**src/rtl/uart_tx_periph.sv**
```systemverilog
// uart_tx_periph: memory-mapped 8N1 UART transmitter with a small transmit FIFO.
// Register window (16 bytes at BASE): 0 TXDATA (write-only push), 1 STATUS,
// 2 DIV (clocks per bit), 3 reserved.
module uart_tx_periph #(
  parameter logic [31:0] BASE        = 32'h2000_0010,
  parameter int unsigned DEFAULT_DIV = 16,
  parameter int unsigned FIFO_DEPTH  = 4
) (
  input  logic        clk,
  input  logic        rst_n,
  input  logic [31:0] data_addr,
  input  logic [31:0] data_wr,
  input  logic [3:0]  data_wr_en,
  output logic [31:0] data_rd,
  output logic        tx,
  output logic        irq
);

  localparam int unsigned      PTR_W    = $clog2(FIFO_DEPTH);
  localparam int unsigned      CNT_W    = $clog2(FIFO_DEPTH + 1);
  localparam logic [CNT_W-1:0] CNT_FULL = CNT_W'(FIFO_DEPTH);
  localparam logic [15:0]      DIV_RST  = 16'(DEFAULT_DIV);

  typedef enum logic [1:0] {S_IDLE, S_START, S_DATA, S_STOP} state_t;

  state_t           state_q, state_d;
  logic             tx_q, tx_d;
  logic [7:0]       shift_q, shift_d;
  logic [2:0]       bit_idx_q, bit_idx_d;
  logic [15:0]      clk_cnt_q, clk_cnt_d;
  logic [15:0]      div_eff_q, div_eff_d;
  logic [15:0]      div_q, div_d;
  logic             ovf_q, ovf_d;
  logic [PTR_W-1:0] wr_ptr_q, wr_ptr_d;
  logic [PTR_W-1:0] rd_ptr_q, rd_ptr_d;
  logic [CNT_W-1:0] count_q, count_d;
  logic [7:0]       mem_q [FIFO_DEPTH];

  logic       sel;
  logic [1:0] offset;
  logic       wr_txdata, wr_status, wr_div;
  logic       full, pop, push, busy, bit_done;
  logic [2:0] cnt3;
  logic       unused_bits;

  assign sel       = (data_addr[31:4] == BASE[31:4]);
  assign offset    = data_addr[3:2];
  assign wr_txdata = sel && (offset == 2'd0) && data_wr_en[0];
  assign wr_status = sel && (offset == 2'd1) && data_wr_en[0];
  assign wr_div    = sel && (offset == 2'd2) && (data_wr_en[1:0] == 2'b11);

  // A pop frees a slot in the same cycle, so a push into a full FIFO still lands.
  assign full     = (count_q == CNT_FULL);
  assign pop      = (state_q == S_IDLE) && (count_q != '0);
  assign push     = wr_txdata && (!full || pop);
  assign busy     = (state_q != S_IDLE);
  assign bit_done = (clk_cnt_q == div_eff_q - 16'd1);
  assign cnt3     = 3'(count_q);

  assign tx  = tx_q;
  assign irq = (count_q == '0) && (state_q == S_IDLE);

  assign unused_bits = ^{data_addr[1:0], data_wr_en[3:2], data_wr[31:16]};

  // FIFO pointer and occupancy update
  always_comb begin
    wr_ptr_d = wr_ptr_q;
    rd_ptr_d = rd_ptr_q;
    count_d  = count_q;
    if (push) wr_ptr_d = wr_ptr_q + 1'b1;
    if (pop)  rd_ptr_d = rd_ptr_q + 1'b1;
    if (push && !pop)      count_d = count_q + 1'b1;
    else if (pop && !push) count_d = count_q - 1'b1;
  end

  // Divisor register and sticky overflow flag
  always_comb begin
    div_d = div_q;
    ovf_d = ovf_q;
    if (wr_div) div_d = data_wr[15:0];
    if (wr_status && data_wr[5]) ovf_d = 1'b0;
    if (wr_txdata && full && !pop) ovf_d = 1'b1;
  end

  // Transmit FSM: next state, bit timing and the next serial level
  always_comb begin
    state_d   = state_q;
    tx_d      = tx_q;
    shift_d   = shift_q;
    bit_idx_d = bit_idx_q;
    clk_cnt_d = clk_cnt_q;
    div_eff_d = div_eff_q;
    case (state_q)
      S_IDLE: begin
        tx_d = 1'b1;
        if (pop) begin
          // The divisor is frozen here so DIV writes only affect later frames.
          shift_d   = mem_q[rd_ptr_q];
          div_eff_d = (div_q == '0) ? 16'd1 : div_q;
          clk_cnt_d = '0;
          bit_idx_d = '0;
          tx_d      = 1'b0;
          state_d   = S_START;
        end
      end
      S_START: begin
        if (bit_done) begin
          clk_cnt_d = '0;
          tx_d      = shift_q[0];
          shift_d   = {1'b0, shift_q[7:1]};
          state_d   = S_DATA;
        end else begin
          clk_cnt_d = clk_cnt_q + 16'd1;
        end
      end
      S_DATA: begin
        if (bit_done) begin
          clk_cnt_d = '0;
          if (bit_idx_q == 3'd7) begin
            tx_d    = 1'b1;
            state_d = S_STOP;
          end else begin
            bit_idx_d = bit_idx_q + 3'd1;
            tx_d      = shift_q[0];
            shift_d   = {1'b0, shift_q[7:1]};
          end
        end else begin
          clk_cnt_d = clk_cnt_q + 16'd1;
        end
      end
      S_STOP: begin
        if (bit_done) begin
          clk_cnt_d = '0;
          state_d   = S_IDLE;
        end else begin
          clk_cnt_d = clk_cnt_q + 16'd1;
        end
      end
      default: state_d = S_IDLE;
    endcase
  end

  // Register read mux; unselected and reserved locations read as zero
  always_comb begin
    data_rd = '0;
    if (sel) begin
      case (offset)
        2'd1:    data_rd = {26'b0, ovf_q, busy, cnt3, full};
        2'd2:    data_rd = {16'b0, div_q};
        default: data_rd = '0;
      endcase
    end
  end

  // State registers with synchronous active-low reset
  always_ff @(posedge clk) begin
    if (!rst_n) begin
      state_q   <= S_IDLE;
      tx_q      <= 1'b1;
      shift_q   <= '0;
      bit_idx_q <= '0;
      clk_cnt_q <= '0;
      div_eff_q <= 16'd1;
      div_q     <= DIV_RST;
      ovf_q     <= 1'b0;
      wr_ptr_q  <= '0;
      rd_ptr_q  <= '0;
      count_q   <= '0;
    end else begin
      state_q   <= state_d;
      tx_q      <= tx_d;
      shift_q   <= shift_d;
      bit_idx_q <= bit_idx_d;
      clk_cnt_q <= clk_cnt_d;
      div_eff_q <= div_eff_d;
      div_q     <= div_d;
      ovf_q     <= ovf_d;
      wr_ptr_q  <= wr_ptr_d;
      rd_ptr_q  <= rd_ptr_d;
      count_q   <= count_d;
    end
  end

  // FIFO storage; contents need no reset because the pointers define validity
  always_ff @(posedge clk) begin
    if (rst_n && push) mem_q[wr_ptr_q] <= data_wr[7:0];
  end

endmodule
```
**config.mk**
```make
export PLATFORM = asap7
export DESIGN_NAME = uart_tx_periph
export DESIGN_NICKNAME = d
export VERILOG_FILES = /design/src/rtl/uart_tx_periph.sv
export SDC_FILE = /design/constraint.sdc
export NUM_CORES = 1
export LEC_CHECK = 0
export BUFFER_PORTS_ARGS = -buffer_cell BUFx4_ASAP7_75t_R
export CAP_MARGIN = 25
export CELL_PAD_IN_SITES_DETAIL_PLACEMENT = 1
export CELL_PAD_IN_SITES_GLOBAL_PLACEMENT = 2
export CORE_ASPECT_RATIO = 1.5
export CORE_MARGIN = 1.5
export CORE_UTILIZATION = 35
export CORNER = TC
export DETAILED_ROUTE_END_ITERATION = 8
export PLACE_DENSITY = 0.83
export SYNTH_ARGS = -nofsm -noshare
export SYNTH_HDL_FRONTEND = slang
export SYNTH_SLANG_ARGS = --single-unit
```
**constraint.sdc**
```tcl
# times in ps, capacitances in fF
create_clock -name clk -period 645 [get_ports clk]
set_input_delay 96.75 -clock clk [delete_from_list [all_inputs] [get_ports clk]]
set_output_delay 96.75 -clock clk [all_outputs]
set_load 1 [all_outputs]
```
### Word-level counts from Yosys, hierarchy flattened

Memories as Yosys holds them, arrays and structs flattened. A register that Yosys moved wholly into a read port is not among the register bits.
Cells that the tools add are included.

* RAM bits: 32
* output and inout port bits: 34
* word-level logic and storage cells: 104
* flip-flop bits (word level): 70
* input bits: 70
* memories: 1

* equality and inequality tests: 16
* add/sub/neg operators: 7
* multiplexer cells: 34
* reduce and logical (&&, ||, !) cells: 35

Memory list
* mem_q: depth 4, width 8, read ports 1, clocked after memory_dff 1, write ports 1, RTL line 37 `logic [7:0] mem_q [FIFO_DEPTH];`

Operator list (count)
* 16-bit 2-to-1 mux: 4
* 16-bit one-hot mux with 2 select lines: 2
* 8-bit 2-to-1 mux: 4
* 28-bit by 26-bit equality test with 1-bit output, second input constant: 1
* 8-bit one-hot mux with 3 select lines: 1
* 16-bit by 1-bit adder with 16-bit output, second input constant: 1
* 16-bit equality test: 1
* 16-bit logical NOT: 1
* 16-bit by 1-bit subtractor with 16-bit output, second input constant: 1
* 1-bit logical AND: 15
* 3-bit 2-to-1 mux: 5
* 2-bit 2-to-1 mux: 7
* 2-bit inequality test, second input constant: 6
* 5-bit AND reduction: 2
* 2-bit equality test, second input constant: 4
* 1-bit 2-to-1 mux: 8
* 2-bit one-hot mux with 4 select lines: 1
* 2-bit nonzero test: 4
* 3-bit by 1-bit adder with 3-bit output, second input constant: 2
* 3-bit equality test, second input constant: 2
* 3-bit one-hot mux with 2 select lines: 1
* 3-bit nonzero test: 2
* 2-bit by 1-bit adder with 2-bit output, second input constant: 2
* 2-bit by 1-bit equality test with 1-bit output, second input constant: 2
* 10 further kinds: 13

### Depth between registers and ports, before layout

Gate-level depths: netlist of the first run.

* depth in word-level cells: 8
* depth in mapped cells: 12
* mapped depth without buffers: 11

### Worst setup path before layout of the first run

OpenSTA, ideal clock, no wires.

* path type: input to register
* start: input port data_addr[18]
* end: register count_q[2], in the netlist cnt3[2]
* data required time: 627.7 ps
* path slack: 194.9 ps
* cell stages on the path: 12
* buffers on the path: 1
* setup time: 17.3 ps
* data arrival time: 432.8 ps
* cell sequence: OR4x1 -> OR5x1 -> OR4x1 -> OR5x1 -> BUFx6f -> OR2x2 -> FAx1 -> INVx1 -> NAND2x1 -> OAI22x1 -> XNOR2x2 -> AND2x2

* cells in the longest elaborated chain, start to end: 7
* elaborated cells between the ends (all ways): 9
* those cells by class: 1 x eq/ne; 1 x mux; 7 x reduce/logical

RTL lines
* from (decl): RTL line 11 `input logic [31:0] data_addr,`
* 28-bit by 26-bit equality test with 1-bit output *: RTL line 46 `assign sel = (data_addr[31:4] == BASE[31:4]);`
* 1-bit logical AND * (2 in a row): RTL line 48 `assign wr_txdata = sel && (offset == 2'd0) && data_wr_en[0];`
* 1-bit logical AND *: RTL line 55 `assign push = wr_txdata && (!full || pop);`
* 1-bit logical NOT: RTL line 73 `else if (pop && !push) count_d = count_q - 1'b1;`
* 1-bit logical AND: RTL line 73
* 2-bit nonzero test (no source line)
* to (signal assigned): RTL line 180 `count_q <= count_d;`
* to (decl): RTL line 36 `logic [CNT_W-1:0] count_q, count_d;`

Every way passes the cells marked *; elsewhere a longest branch is shown, timed or not.
A chain may end at the register's enable or synchronous reset.

### Final worst setup path of the first run

* start: input port data_addr[18]
* end: output port data_rd[0]

* cells in the longest elaborated chain, start to end: 2

RTL lines
* 28-bit by 26-bit equality test with 1-bit output: RTL line 46
* 16-bit 2-to-1 mux: RTL line 146 `if (sel) begin`
* to (decl): RTL line 14 `output logic [31:0] data_rd,`

Every way passes these cells.

==> results of run 1 <==
final cells by class:
class                      count  area, sq um  share of cell area [%]
multi-input combinational    436         45.7                    49.1
sequential                   104         30.3                    32.6
timing repair buffer          69         7.01                    7.53
tap                          140         4.08                    4.38
inverter                      71         3.11                    3.33
clock buffer                  13         1.84                    1.97
tie                           16        0.700                   0.751
clock inverter                 2        0.394                   0.423
metrics by stage:
step	total power, mW	hold WS (ps)
floorplan	0.635	63.7
global placement	0.660	65.6
detailed placement	0.665	65.7
CTS	0.781	56.8
global route	0.805	53.5
finish	0.777	60.1
where the power goes:
| group | leakage, nW | internal (mW) | switching [mW] |
|---|---|---|---|
| Sequential | 22.7 | 0.245 | 0.0462 |
| Clock | 2.69 | 0.0569 | 0.0650 |
| Combinational | 60.0 | 0.191 | 0.173 |
| Total | 85.4 | 0.493 | 0.284 |
sequential cells by signal, indices dropped and copies added, names as in the netlist, named ones only:
register and cells:
bit_idx_q 3, clk_cnt_q 16, cnt3 3, div_eff_q 16
div_q 16, mem_q 32, ovf_q 1, rd_ptr_q 2
shift_q 8, state_q 2, tx 1, wr_ptr_q 2
final timing paths:
path	start	end	slack [ps]	depth (start not counted)
worst max-delay path	data_addr[18]	data_rd[0]	155	8
worst min-delay path	data_wr[7]	mem_q[0][7]	60	2
worst max register to register	state_q[0]	cnt3[2]	202	10
worst min register to register	mem_q[3][5]	mem_q[3][5]	65	2
cells in the final DEF, fill, tap and decap left out, types with 19 or more instances in the layout:
cell type	instances
DFFHQNx1	104
NAND2x1	98
BUFx4	76
INVx1	71
OA211x2	64
OA21x2	37
AND3x1	28
OR3x1	25
AND2x2	22
AO21x1	19
kinds of logic (layout without fill, tap and decap cells):
| group | Yosys count | after routing | share of synthesized area [%] |
|---|---|---|---|
| xor+xnor | 32 | 32 | 6.06 |
| buf+inv | 131 | 155 | 10.2 |
| flops | 104 | 104 | 35.8 |
| fa+ha+maj | 2 | 2 | 0.396 |
| compound gates | 153 | 153 | 20.4 |
| simple gates | 249 | 249 | 27.1 |
| other cells | 1 | 16 | 0.0516 |
worst max-delay path, cell delays in order:
cell,delay [ps]
BUFx4,22
OR4x1,37
OR5x1,50
OR5x2,61
OR2x2,42
OR4x1,45
OAI21x1,10
BUFx4,28
layer usage:
layer  vias up  global-route usage, %
M4          50                   2.59
M7           -                      0
M1        2335                      -
M5           0                   2.22
M6           0                      0
M2        3119                   11.8
M3         183                   14.0
==> summary.txt, run 1 <==
STA
  – Max_slew headroom: between 10% and 20%
  – Tmin final: 490 ps
  – Fmax: between 2000 and 2500 MHz
  – Worst Slack Setup Final: ~150 ps
  – Period Utilization, post-route: 76.0%
  – Actual slew at the worst max-slew pin: between 200 and 300 ps
  – Final Setup Violations: 0
  – Final Hold Viols: 0
  – Setup_tns: 0 ps
  – Slew Viols, Final: 0
  – Setup Skew: ~5.2 ps
  – RSZ-0062 raised after global routing: no

Clocking
  – CTS Hold Buffers Added: 0
  – TritonCTS clock tree: built
  – Cts repair resizes: 0
  – Num CTS Buffers: 9
  – Post-CTS setup buffer count: 0
  – Clock Sinks: around 100
  – Clock root buffer: BUFx4
  – H-tree depth: 3
  – Clk buf depth: 2
  – Worst-skew pair later-pin latency: 69 ps
  – Clock transition at path regs: roughly 31 ps

Synthesis
  – Asr flop ratio synth: 0%
  – Flops & latches, synth: roughly 100
  – Mapped Cells: roughly 670
  – Commonest cells post-synth: DFFHQNx1, NAND2x1, INVx1, OA211x2, BUFx2
  – Mapped Avg Cell Area: between 0.1 and 0.15 sq um
  – Synth cell types: 39
  – Top cells by area, synth: DFFHQNx1, NAND2x1, OA211x2, OA21x2, INVx1
  – Mapped cell area: between 80 and 90 sq um
  – Post-synth top flop: DFFHQNx1
  – Area leader, netlist: DFFHQNx1
  – Yosys warning count: 1
  – Post-synthesis sequential area ratio: 35.8%
  – Synth top area share: between 30% and 40%
  – Most frequent cell after synthesis: DFFHQNx1

Pwr
  – Leakage: approximately 85 nW
  – Power density cells: 8340 nW/um^2
  – Max IR drop VDD: between 0.0015 and 0.002 V

Finish
  – Final std cells w/o fill: about 850
  – Final Util: 38.8%
  – Area growth from synthesis to layout: 9.96%
  – Share of cells above drive strength 1: approximately 36%
  – ANT cells: 0
  – Number of fill cells: about 1,400
  – Post-route cell area: about 93 sq um
  – Final #Nets: about 800

Floorplan
  – Rows: 70
  – Die area: 346 sq um
  – Die Y: around 22 um
  – Die W: roughly 16 um
  – Initial core utilization: 35.3%
  – IO Pins: 104
  – CORE AREA: ~240 sq um

GRT
  – Grt ovf: 0
  – Total GRT Usage: 6.34%
  – Largest net degree at the start of global routing: 78
  – First-pass GRT wire length: approximately 2800 um
  – Vias in the first global route: 5,783

Detailed routing
  – WL M2: between 600 and 700 um
  – Total Wirelength: ~1800 um
  – M3 routed WL: 947 um
  – M4 routed WL: 124 um
  – DRT iter0 DRCs: ~140
  – DRT antenna net count: 0
  – Via Count: between 5,000 and 6,000
  – Avg WL per Cell: ~2.1 um
  – Residual DRC: 0
  – Vias per inst: ~6.7
  – Max Used Layer: M5
  – TritonRoute pass-1 iters: 3

Critical path
  – CP Class: input pin to output pin
  – Crit-path max FO: 7
  – Crit path required time: roughly 550 ps
  – Crit. End Element: output pin
  – Critical Path Start Type: input pin
  – Critical Path AT: about 400 ps

Placed design
  – Pre-CTS setup slack: 136 ps
  – PortBufs: 67
  – Area of placed instances: roughly 91 sq um
  – Placed cells: 836
  – Hpwl dp: roughly 1400 um
  – Routability cong.: 0.520

Outcome
  – Outcome: completed

Hold path
  – Worst min-delay path class: input pin to flip-flop

Run
  – Max-Cap Viols: 0
(Power assumes the default switching activity.)
==> inputs of run 2 (changes only) <==
--- a/config.mk
+++ b/config.mk
@@ -5,6 +5,7 @@
 export SDC_FILE = /design/constraint.sdc
 export NUM_CORES = 1
 export LEC_CHECK = 0
+export ABC_AREA = 1
 export BUFFER_PORTS_ARGS = -buffer_cell BUFx4_ASAP7_75t_R
 export CAP_MARGIN = 25
 export CELL_PAD_IN_SITES_DETAIL_PLACEMENT = 1
==> constraint.sdc (replaced) <==
# times in ps, capacitances in fF
create_clock -name clk -period 475 [get_ports clk]
set_input_delay 71.25 -clock clk [delete_from_list [all_inputs] [get_ports clk]]
set_output_delay 71.25 -clock clk [all_outputs]
set_load 1 [all_outputs]
==> run 2 against run 1 <==
Effect of this change:
- synthesized cell count rose by 15%
- global-route usage rose by 0.16 points
- via count rose by 7.9%
- flip-flop and latch count did not move
- hold slack got worse by 33 ps
- design area rose by 12%
- critical path depth rose by 4
- wire length rose by 8.6%
- critical path type is now flip-flop to flip-flop
- highest routed layer unchanged
==> summary.txt, run 2 <==
Outcome
  – Outcome: completed

Finish
  – Number of fill cells: between 1,500 and 2,000
  – Area growth from synthesis to layout: 12.2%
  – Largest register FFs: 32
  – Share of cells above drive strength 1: roughly a quarter
  – Final Util: between 30% and 40%
  – Final std cells w/o fill: between 900 and 1,000
  – Final #Nets: 903
  – Most frequent cells in the layout: INVx1, DFFHQNx1, NAND2x1
  – ANT cells: 0
  – Most common cell after layout, fill and taps aside: INVx1
  – Reg with most FFs: mem_q

Critical path
  – Critical Path AT: around 500 ps
  – Crit path required time: about 530 ps
  – Worst R2R Path Depth: 12
  – Reg-to-reg endpoint: clk_cnt_q[10]
  – Critical Path Start Type: flip-flop
  – Crit path capture: clk_cnt_q[10]
  – Crit-path max FO: 11
  – CP Class: flip-flop to flip-flop
  – Reg2reg setup slack: roughly 31 ps
  – Worst R2R Start: div_eff_q[0]
  – Crit path from: div_eff_q[0]
  – Crit. End Element: flip-flop

STA
  – Final Hold Viols: 0
  – Fmax: approximately 2300 MHz
  – Worst Slack Setup Final: between 30 and 40 ps
  – Tmin final: 444 ps
  – Fin Hold WS: 26.8 ps
  – Slew Viols, Final: 0
  – Final Setup Violations: 0
  – Max_slew headroom: 59.0%
  – Period Utilization, post-route: a little over 90%
  – Setup Skew: between 6 and 7 ps
  – Setup_tns: 0 ps
  – Actual slew at the worst max-slew pin: around 130 ps
  – RSZ-0062 raised after global routing: no

Pwr
  – Max IR drop VDD: 0.00237 V
  – Switching share of power: between 40 and 50%
  – Internal: 0.540 mW
  – Sequential share of power: 35.3%
  – Power density cells: 9240 nW/um^2
  – Clock power share: 15.1%
  – Sw power: 0.427 mW
  – Leakage: between 90 and 100 nW
  – Gate power share: 49.6%

GRT
  – Total GRT Usage: approximately 6.5%
  – Vias in the first global route: between 6,000 and 7,000
  – Grt ovf: 0
  – Largest net degree at the start of global routing: 30
  – First-pass GRT wire length: slightly above 3000 um

Synthesis
  – Asr flop ratio synth: 0%
  – Post-synthesis sequential area ratio: around a third
  – Flops & latches, synth: ~100
  – Top cells by area, synth: DFFHQNx1, OAI21x1, NAND2x1, AO21x1, INVx1
  – Synth cell types: 32
  – Mapped Avg Cell Area: ~0.12 sq um
  – Synth top area share: around a third
  – Area leader, netlist: DFFHQNx1
  – Post-synth top flop: DFFHQNx1
  – Mapped Cells: 771
  – Most frequent cell after synthesis: INVx1
  – Yosys warning count: 1
  – Commonest cells post-synth: INVx1, DFFHQNx1, NAND2x1, AO21x1, OAI21x1
  – Mapped cell area: ~93 sq um

Clocking
  – Clock Sinks: between 100 and 150
  – Clock root buffer: BUFx4
  – Clk buf depth: 2
  – Post-CTS setup buffer count: 0
  – Num CTS Buffers: 9
  – Worst-skew pair later-pin latency: 71 ps
  – CTS Hold Buffers Added: 0
  – Clock transition at path regs: ~33 ps
  – Cts repair resizes: 0
  – TritonCTS clock tree: built
  – H-tree depth: 3

Floorplan
  – Initial core utilization: between 30% and 40%
  – Die W: 16.3 um
  – IO Pins: roughly 100
  – Die area: around 380 sq um
  – Die Y: between 20 and 25 um
  – Rows: 73
  – CORE AREA: ~260 sq um

Detailed routing
  – Residual DRC: 0
  – DRT antenna net count: 0
  – Total Wirelength: 1940 um
  – Avg WL per Cell: about 2.0 um
  – Vias per inst: around 6.2
  – DRT iter0 DRCs: 68
  – TritonRoute pass-1 iters: 3
  – Via Count: about 6,100

Placed design
  – Pre-CTS setup slack: ~33 ps
  – Routability cong.: between 0.5 and 0.6
  – Hpwl dp: 1560 um
  – PortBufs: 67
  – Placed cells: around 970

Hold path
  – Hold Startpoint: data_wr[0]
  – Worst min-delay path class: input pin to flip-flop
  – Hold Crit Depth: 2

Run
  – Max-Cap Viols: 0
==> run 2: cell types whose count changed after synthesis, moves of 14 or more <==
cell / before / now
AOI21x1: 4 / 42
OAI21x1: 13 / 59
INVx1: 71 / 119
NAND2x1: 98 / 78
AO21x1: 19 / 69
NAND3x1: 1 / 20
OA211x2: 64 / 1
NOR2x1: 17 / 50
AND2x2: 22 / 8
==> run 2: cell type report <==
class                      instances  area [sq um]  area share, %
clock buffer                      11          1.11           1.06
clock inverter                     5         0.948          0.906
inverter                         121          5.32           5.09
multi-input combinational        499          53.9           51.5
sequential                       104          30.3           29.0
tap                              146          4.26           4.07
tie                               16         0.700          0.669
timing repair buffer              81          8.06           7.71
==> run 2: power groups by stage <==
stage | Combinational, mW | Sequential [mW] | Clock (mW)
6_report | 0.480 | 0.341 | 0.146
5_1_grt | 0.506 | 0.344 | 0.157
4_1_cts | 0.485 | 0.342 | 0.149
3_5_place_dp | 0.484 | 0.354 | 0
3_3_place_gp | 0.481 | 0.354 | 0
2_1_floorplan | 0.437 | 0.347 | 0
==> run 2: per-layer routing <==
| metal | up-vias | wire length, um | global-route usage [%] | share of wire, % |
|---|---|---|---|---|
| M7 | - | 0 | 0 | 0 |
| M2 | 3333 | 725 | 12.5 | 37 |
| M1 | 2596 | - | - | - |
| M3 | 158 | 1030 | 14.4 | 53 |
| M5 | 0 | 57 | 2.05 | 2.9 |
| M4 | 52 | 119 | 2.45 | 6.1 |
| M6 | 0 | 0 | 0 | 0 |
==> run 2: how the worst min path moves through the flow <==
stage          slack, ps        to
2_1_floorplan         50        tx
3_3_place_gp          52        tx
3_5_place_dp          52        tx
4_1_cts               23  div_q[0]
5_1_grt               19  div_q[1]
6_report              27  div_q[0]
==> run 2: critical path, stage by stage (launching register included) <==
cell and delay, ps:
DFFHQNx1 77, NAND2x2 39, NOR2x2 39, NAND2x2 35, OAI21x1 23, INVx2 18
OAI21x1 13, NAND3x1 23, NOR2x1 18, NAND2x2 25, NAND2x2 19, AO21x2 67
NOR2x2 17
==> run 2: logic make-up (layout without fill, tap and decap cells) <==
family | after synthesis | in the layout | share of synthesized area (%)
simple gates | 242 | 242 | 26.6
compound gates | 220 | 220 | 24.8
xor+xnor | 36 | 36 | 6.21
buf+inv | 167 | 218 | 9.60
other cells | 1 | 16 | 0.0469
fa+ha+maj | 1 | 1 | 0.219
flops | 104 | 104 | 32.5
==> run 2: stage by stage <==
step	cell area, sq um	total power [mW]
global route	105	1.01
global placement	103	0.835
CTS	105	0.976
finish	105	0.967
floorplan	93.9	0.784
detailed placement	103	0.838
==> inputs of run 3 (changes only) <==
--- a/config.mk
+++ b/config.mk
@@ -16,6 +16,7 @@
 export CORNER = TC
 export DETAILED_ROUTE_END_ITERATION = 8
 export PLACE_DENSITY = 0.83
+export REMOVE_ABC_BUFFERS = 1
 export SYNTH_ARGS = -nofsm -noshare
 export SYNTH_HDL_FRONTEND = slang
 export SYNTH_SLANG_ARGS = --single-unit
==> run 3 against run 2 <==
Effect of this change:
- maximum frequency down 0.38%
- clock power up 3%
- setup slack worse by 1.7 ps
- highest routed layer unchanged
- via count up 2.8%
- clock skew down 0.23 ps
- hold slack better by 0.15 ps
- non-clock buffer count up 1
- design area about the same
- largest cell class unchanged
- combinational power up 2%
- sequential share of layout area about the same
- critical endpoint is now clk_cnt_q[5]
==> summary.txt, run 3 (synthesis results as in run 2) <==
Clocking
  – Clock transition at path regs: between 30 and 40 ps
  – CTS Hold Buffers Added: 0
  – Clock Sinks: roughly 100
  – TritonCTS clock tree: built
  – Post-CTS setup buffer count: 0
  – Worst-skew pair later-pin latency: just over 70 ps
  – Cts repair resizes: 0
  – H-tree depth: 3
  – Clock root buffer: BUFx4
  – Num CTS Buffers: 9
  – Clk buf depth: 2

Floorplan
  – CORE AREA: between 200 and 300 sq um
  – Die Y: around 23 um
  – Rows: 73
  – IO Pins: ~100
  – Die area: about 380 sq um
  – Initial core utilization: around 36%
  – Die W: 16.3 um

Detailed routing
  – Vias per inst: 6.42
  – DRT iter0 DRCs: 85
  – Via Count: between 6,000 and 7,000
  – Avg WL per Cell: approximately 2 um
  – DRT antenna net count: 0
  – TritonRoute pass-1 iters: 4
  – Residual DRC: 0
  – Total Wirelength: about 2000 um

Critical path
  – Worst R2R Path Depth: 12
  – CP Class: flip-flop to flip-flop
  – Crit-path cells: NAND2x1, NOR2x2, NAND2x2, OAI21x1, INVx2, OAI21x1, NAND3x1, NOR2x1, NAND2x2, NAND2x2, AO21x2, NOR2x2
  – CP max stage delay: 73 ps
  – Reg2reg setup slack: about 29 ps
  – Reg-to-reg endpoint: clk_cnt_q[5]
  – Crit-path max FO: 11
  – Critical Path AT: 500 ps
  – Crit path from: div_eff_q[2]
  – Crit-path leading delay family: simple AND/OR/NAND/NOR gates
  – Critical Path Start Type: flip-flop
  – Buffers & Inverters on Critical Path: 1
  – Crit path max-delay cell type: DFFHQNx1
  – Worst R2R Start: div_eff_q[2]
  – Crit. End Element: flip-flop
  – Crit path required time: between 500 and 600 ps
  – Most used cell, CP: NAND2x2

Placed design
  – PortBufs: 67
  – Hpwl dp: roughly 1600 um
  – Routability cong.: around 0.53

Finish
  – Reg with most FFs: mem_q
  – ANT cells: 0
  – Most common cell after layout, fill and taps aside: INVx1
  – Reg area: roughly 30 sq um
  – Multi-input gate area: about 54 sq um
  – Area growth from synthesis to layout: 12.3%
  – Most frequent cells in the layout: INVx1, DFFHQNx1, NAND2x1
  – Number of fill cells: 1,638
  – Share of cells above drive strength 1: 24.3%
  – Final #Nets: ~900
  – Largest register FFs: 32

STA
  – RSZ-0062 raised after global routing: no
  – Slew Viols, Final: 0
  – Fin Hold WS: 26.9 ps
  – Max_slew headroom: 59.4%
  – Period Utilization, post-route: a little over nine tenths
  – Final Setup Violations: 0
  – Final Hold Viols: 0
  – Tmin final: 446 ps
  – Actual slew at the worst max-slew pin: between 100 and 150 ps
  – Setup Skew: 5.93 ps
  – Setup_tns: 0 ps
  – Fmax: 2240 MHz

GRT
  – First-pass GRT wire length: 3180 um
  – Grt ovf: 0
  – Largest net degree at the start of global routing: 30
  – Vias in the first global route: 6,272
  – Total GRT Usage: approximately 6.7%

Pwr
  – Sw power: approximately 0.44 mW
  – Leakage: around 94 nW
  – Power density cells: around 9400 nW/um^2
  – Clock power share: approximately 15%
  – Max IR drop VDD: approximately 0.0022 V
  – Switching share of power: around 45%
  – Sequential share of power: 34.7%
  – Internal: roughly 0.54 mW
  – Gate power share: between 40% and 50%

Outcome
  – Outcome: completed

Run
  – Max-Cap Viols: 0

Hold path
  – Hold Crit Depth: 2
  – WHS Endpoint: div_q[14]
  – Hold Startpoint: data_wr[14]
  – Worst min-delay path class: input pin to flip-flop
[run 3: changes by cell type in the layout (fill, tap and decap cells not counted), sizes merged]
cell / previous run / this run
INV: 124 / 126
CKINVDC: 2 / 1
[run 3: through the flow]
| step | total power, mW | utilization (%) | instances | cell area (sq um) | setup WS [ps] |
|---|---|---|---|---|---|
| floorplan | 0.759 | - | 740 | 90.3 | 25.4 |
| global placement | 0.846 | 39.2 | 968 | 103 | 34.9 |
| detailed placement | 0.849 | 39.2 | 968 | 103 | 31.2 |
| CTS | 0.991 | 40.0 | 984 | 105 | 27.0 |
| global route | 1.02 | 40.0 | 984 | 105 | 7.81 |
| finish | 0.982 | 40.0 | 984 | 105 | 29.2 |
[run 3: how the worst max path moves through the flow]
stage | endpoint | slack [ps] | cells after the start
after global routing | clk_cnt_q[5] | 8 | 12
final | clk_cnt_q[5] | 29 | 12
after detailed placement | clk_cnt_q[4] | 31 | 12
after floorplan | div_q[6] | 25 | 10
after CTS | clk_cnt_q[5] | 27 | 12
after global placement | clk_cnt_q[3] | 35 | 12
[run 3: power by group through the flow]
stage / logic, mW / clock network [mW] / registers [mW]
floorplan: 0.406 / 0 / 0.353
global placement: 0.492 / 0 / 0.354
detailed placement: 0.495 / 0 / 0.354
CTS: 0.496 / 0.153 / 0.342
global route: 0.517 / 0.161 / 0.343
finish: 0.490 / 0.151 / 0.341
[run 3: cell type report]
type / instances / area share, %
Clock inverter: 6 / 0.905
Tie cell: 16 / 0.668
Tap cell: 146 / 4.07
Clock buffer: 10 / 0.989
Timing Repair Buffer: 82 / 7.84
Inverter: 121 / 5.08
Multi-Input combinational cell: 499 / 51.5
Sequential cell: 104 / 29.0
[run 3: layer usage]
metal  GRT usage (%)  vias to the layer above  share of wire, %  wire length, um
M4              1.22                       72               4.0               81
M7                 0                        -                 0                0
M6                 0                        0                 0                0
M5              2.54                        0               4.6               94
M1                 -                     2598                 -                -
M3              15.4                      173                55             1110
M2              13.0                     3470                37              743
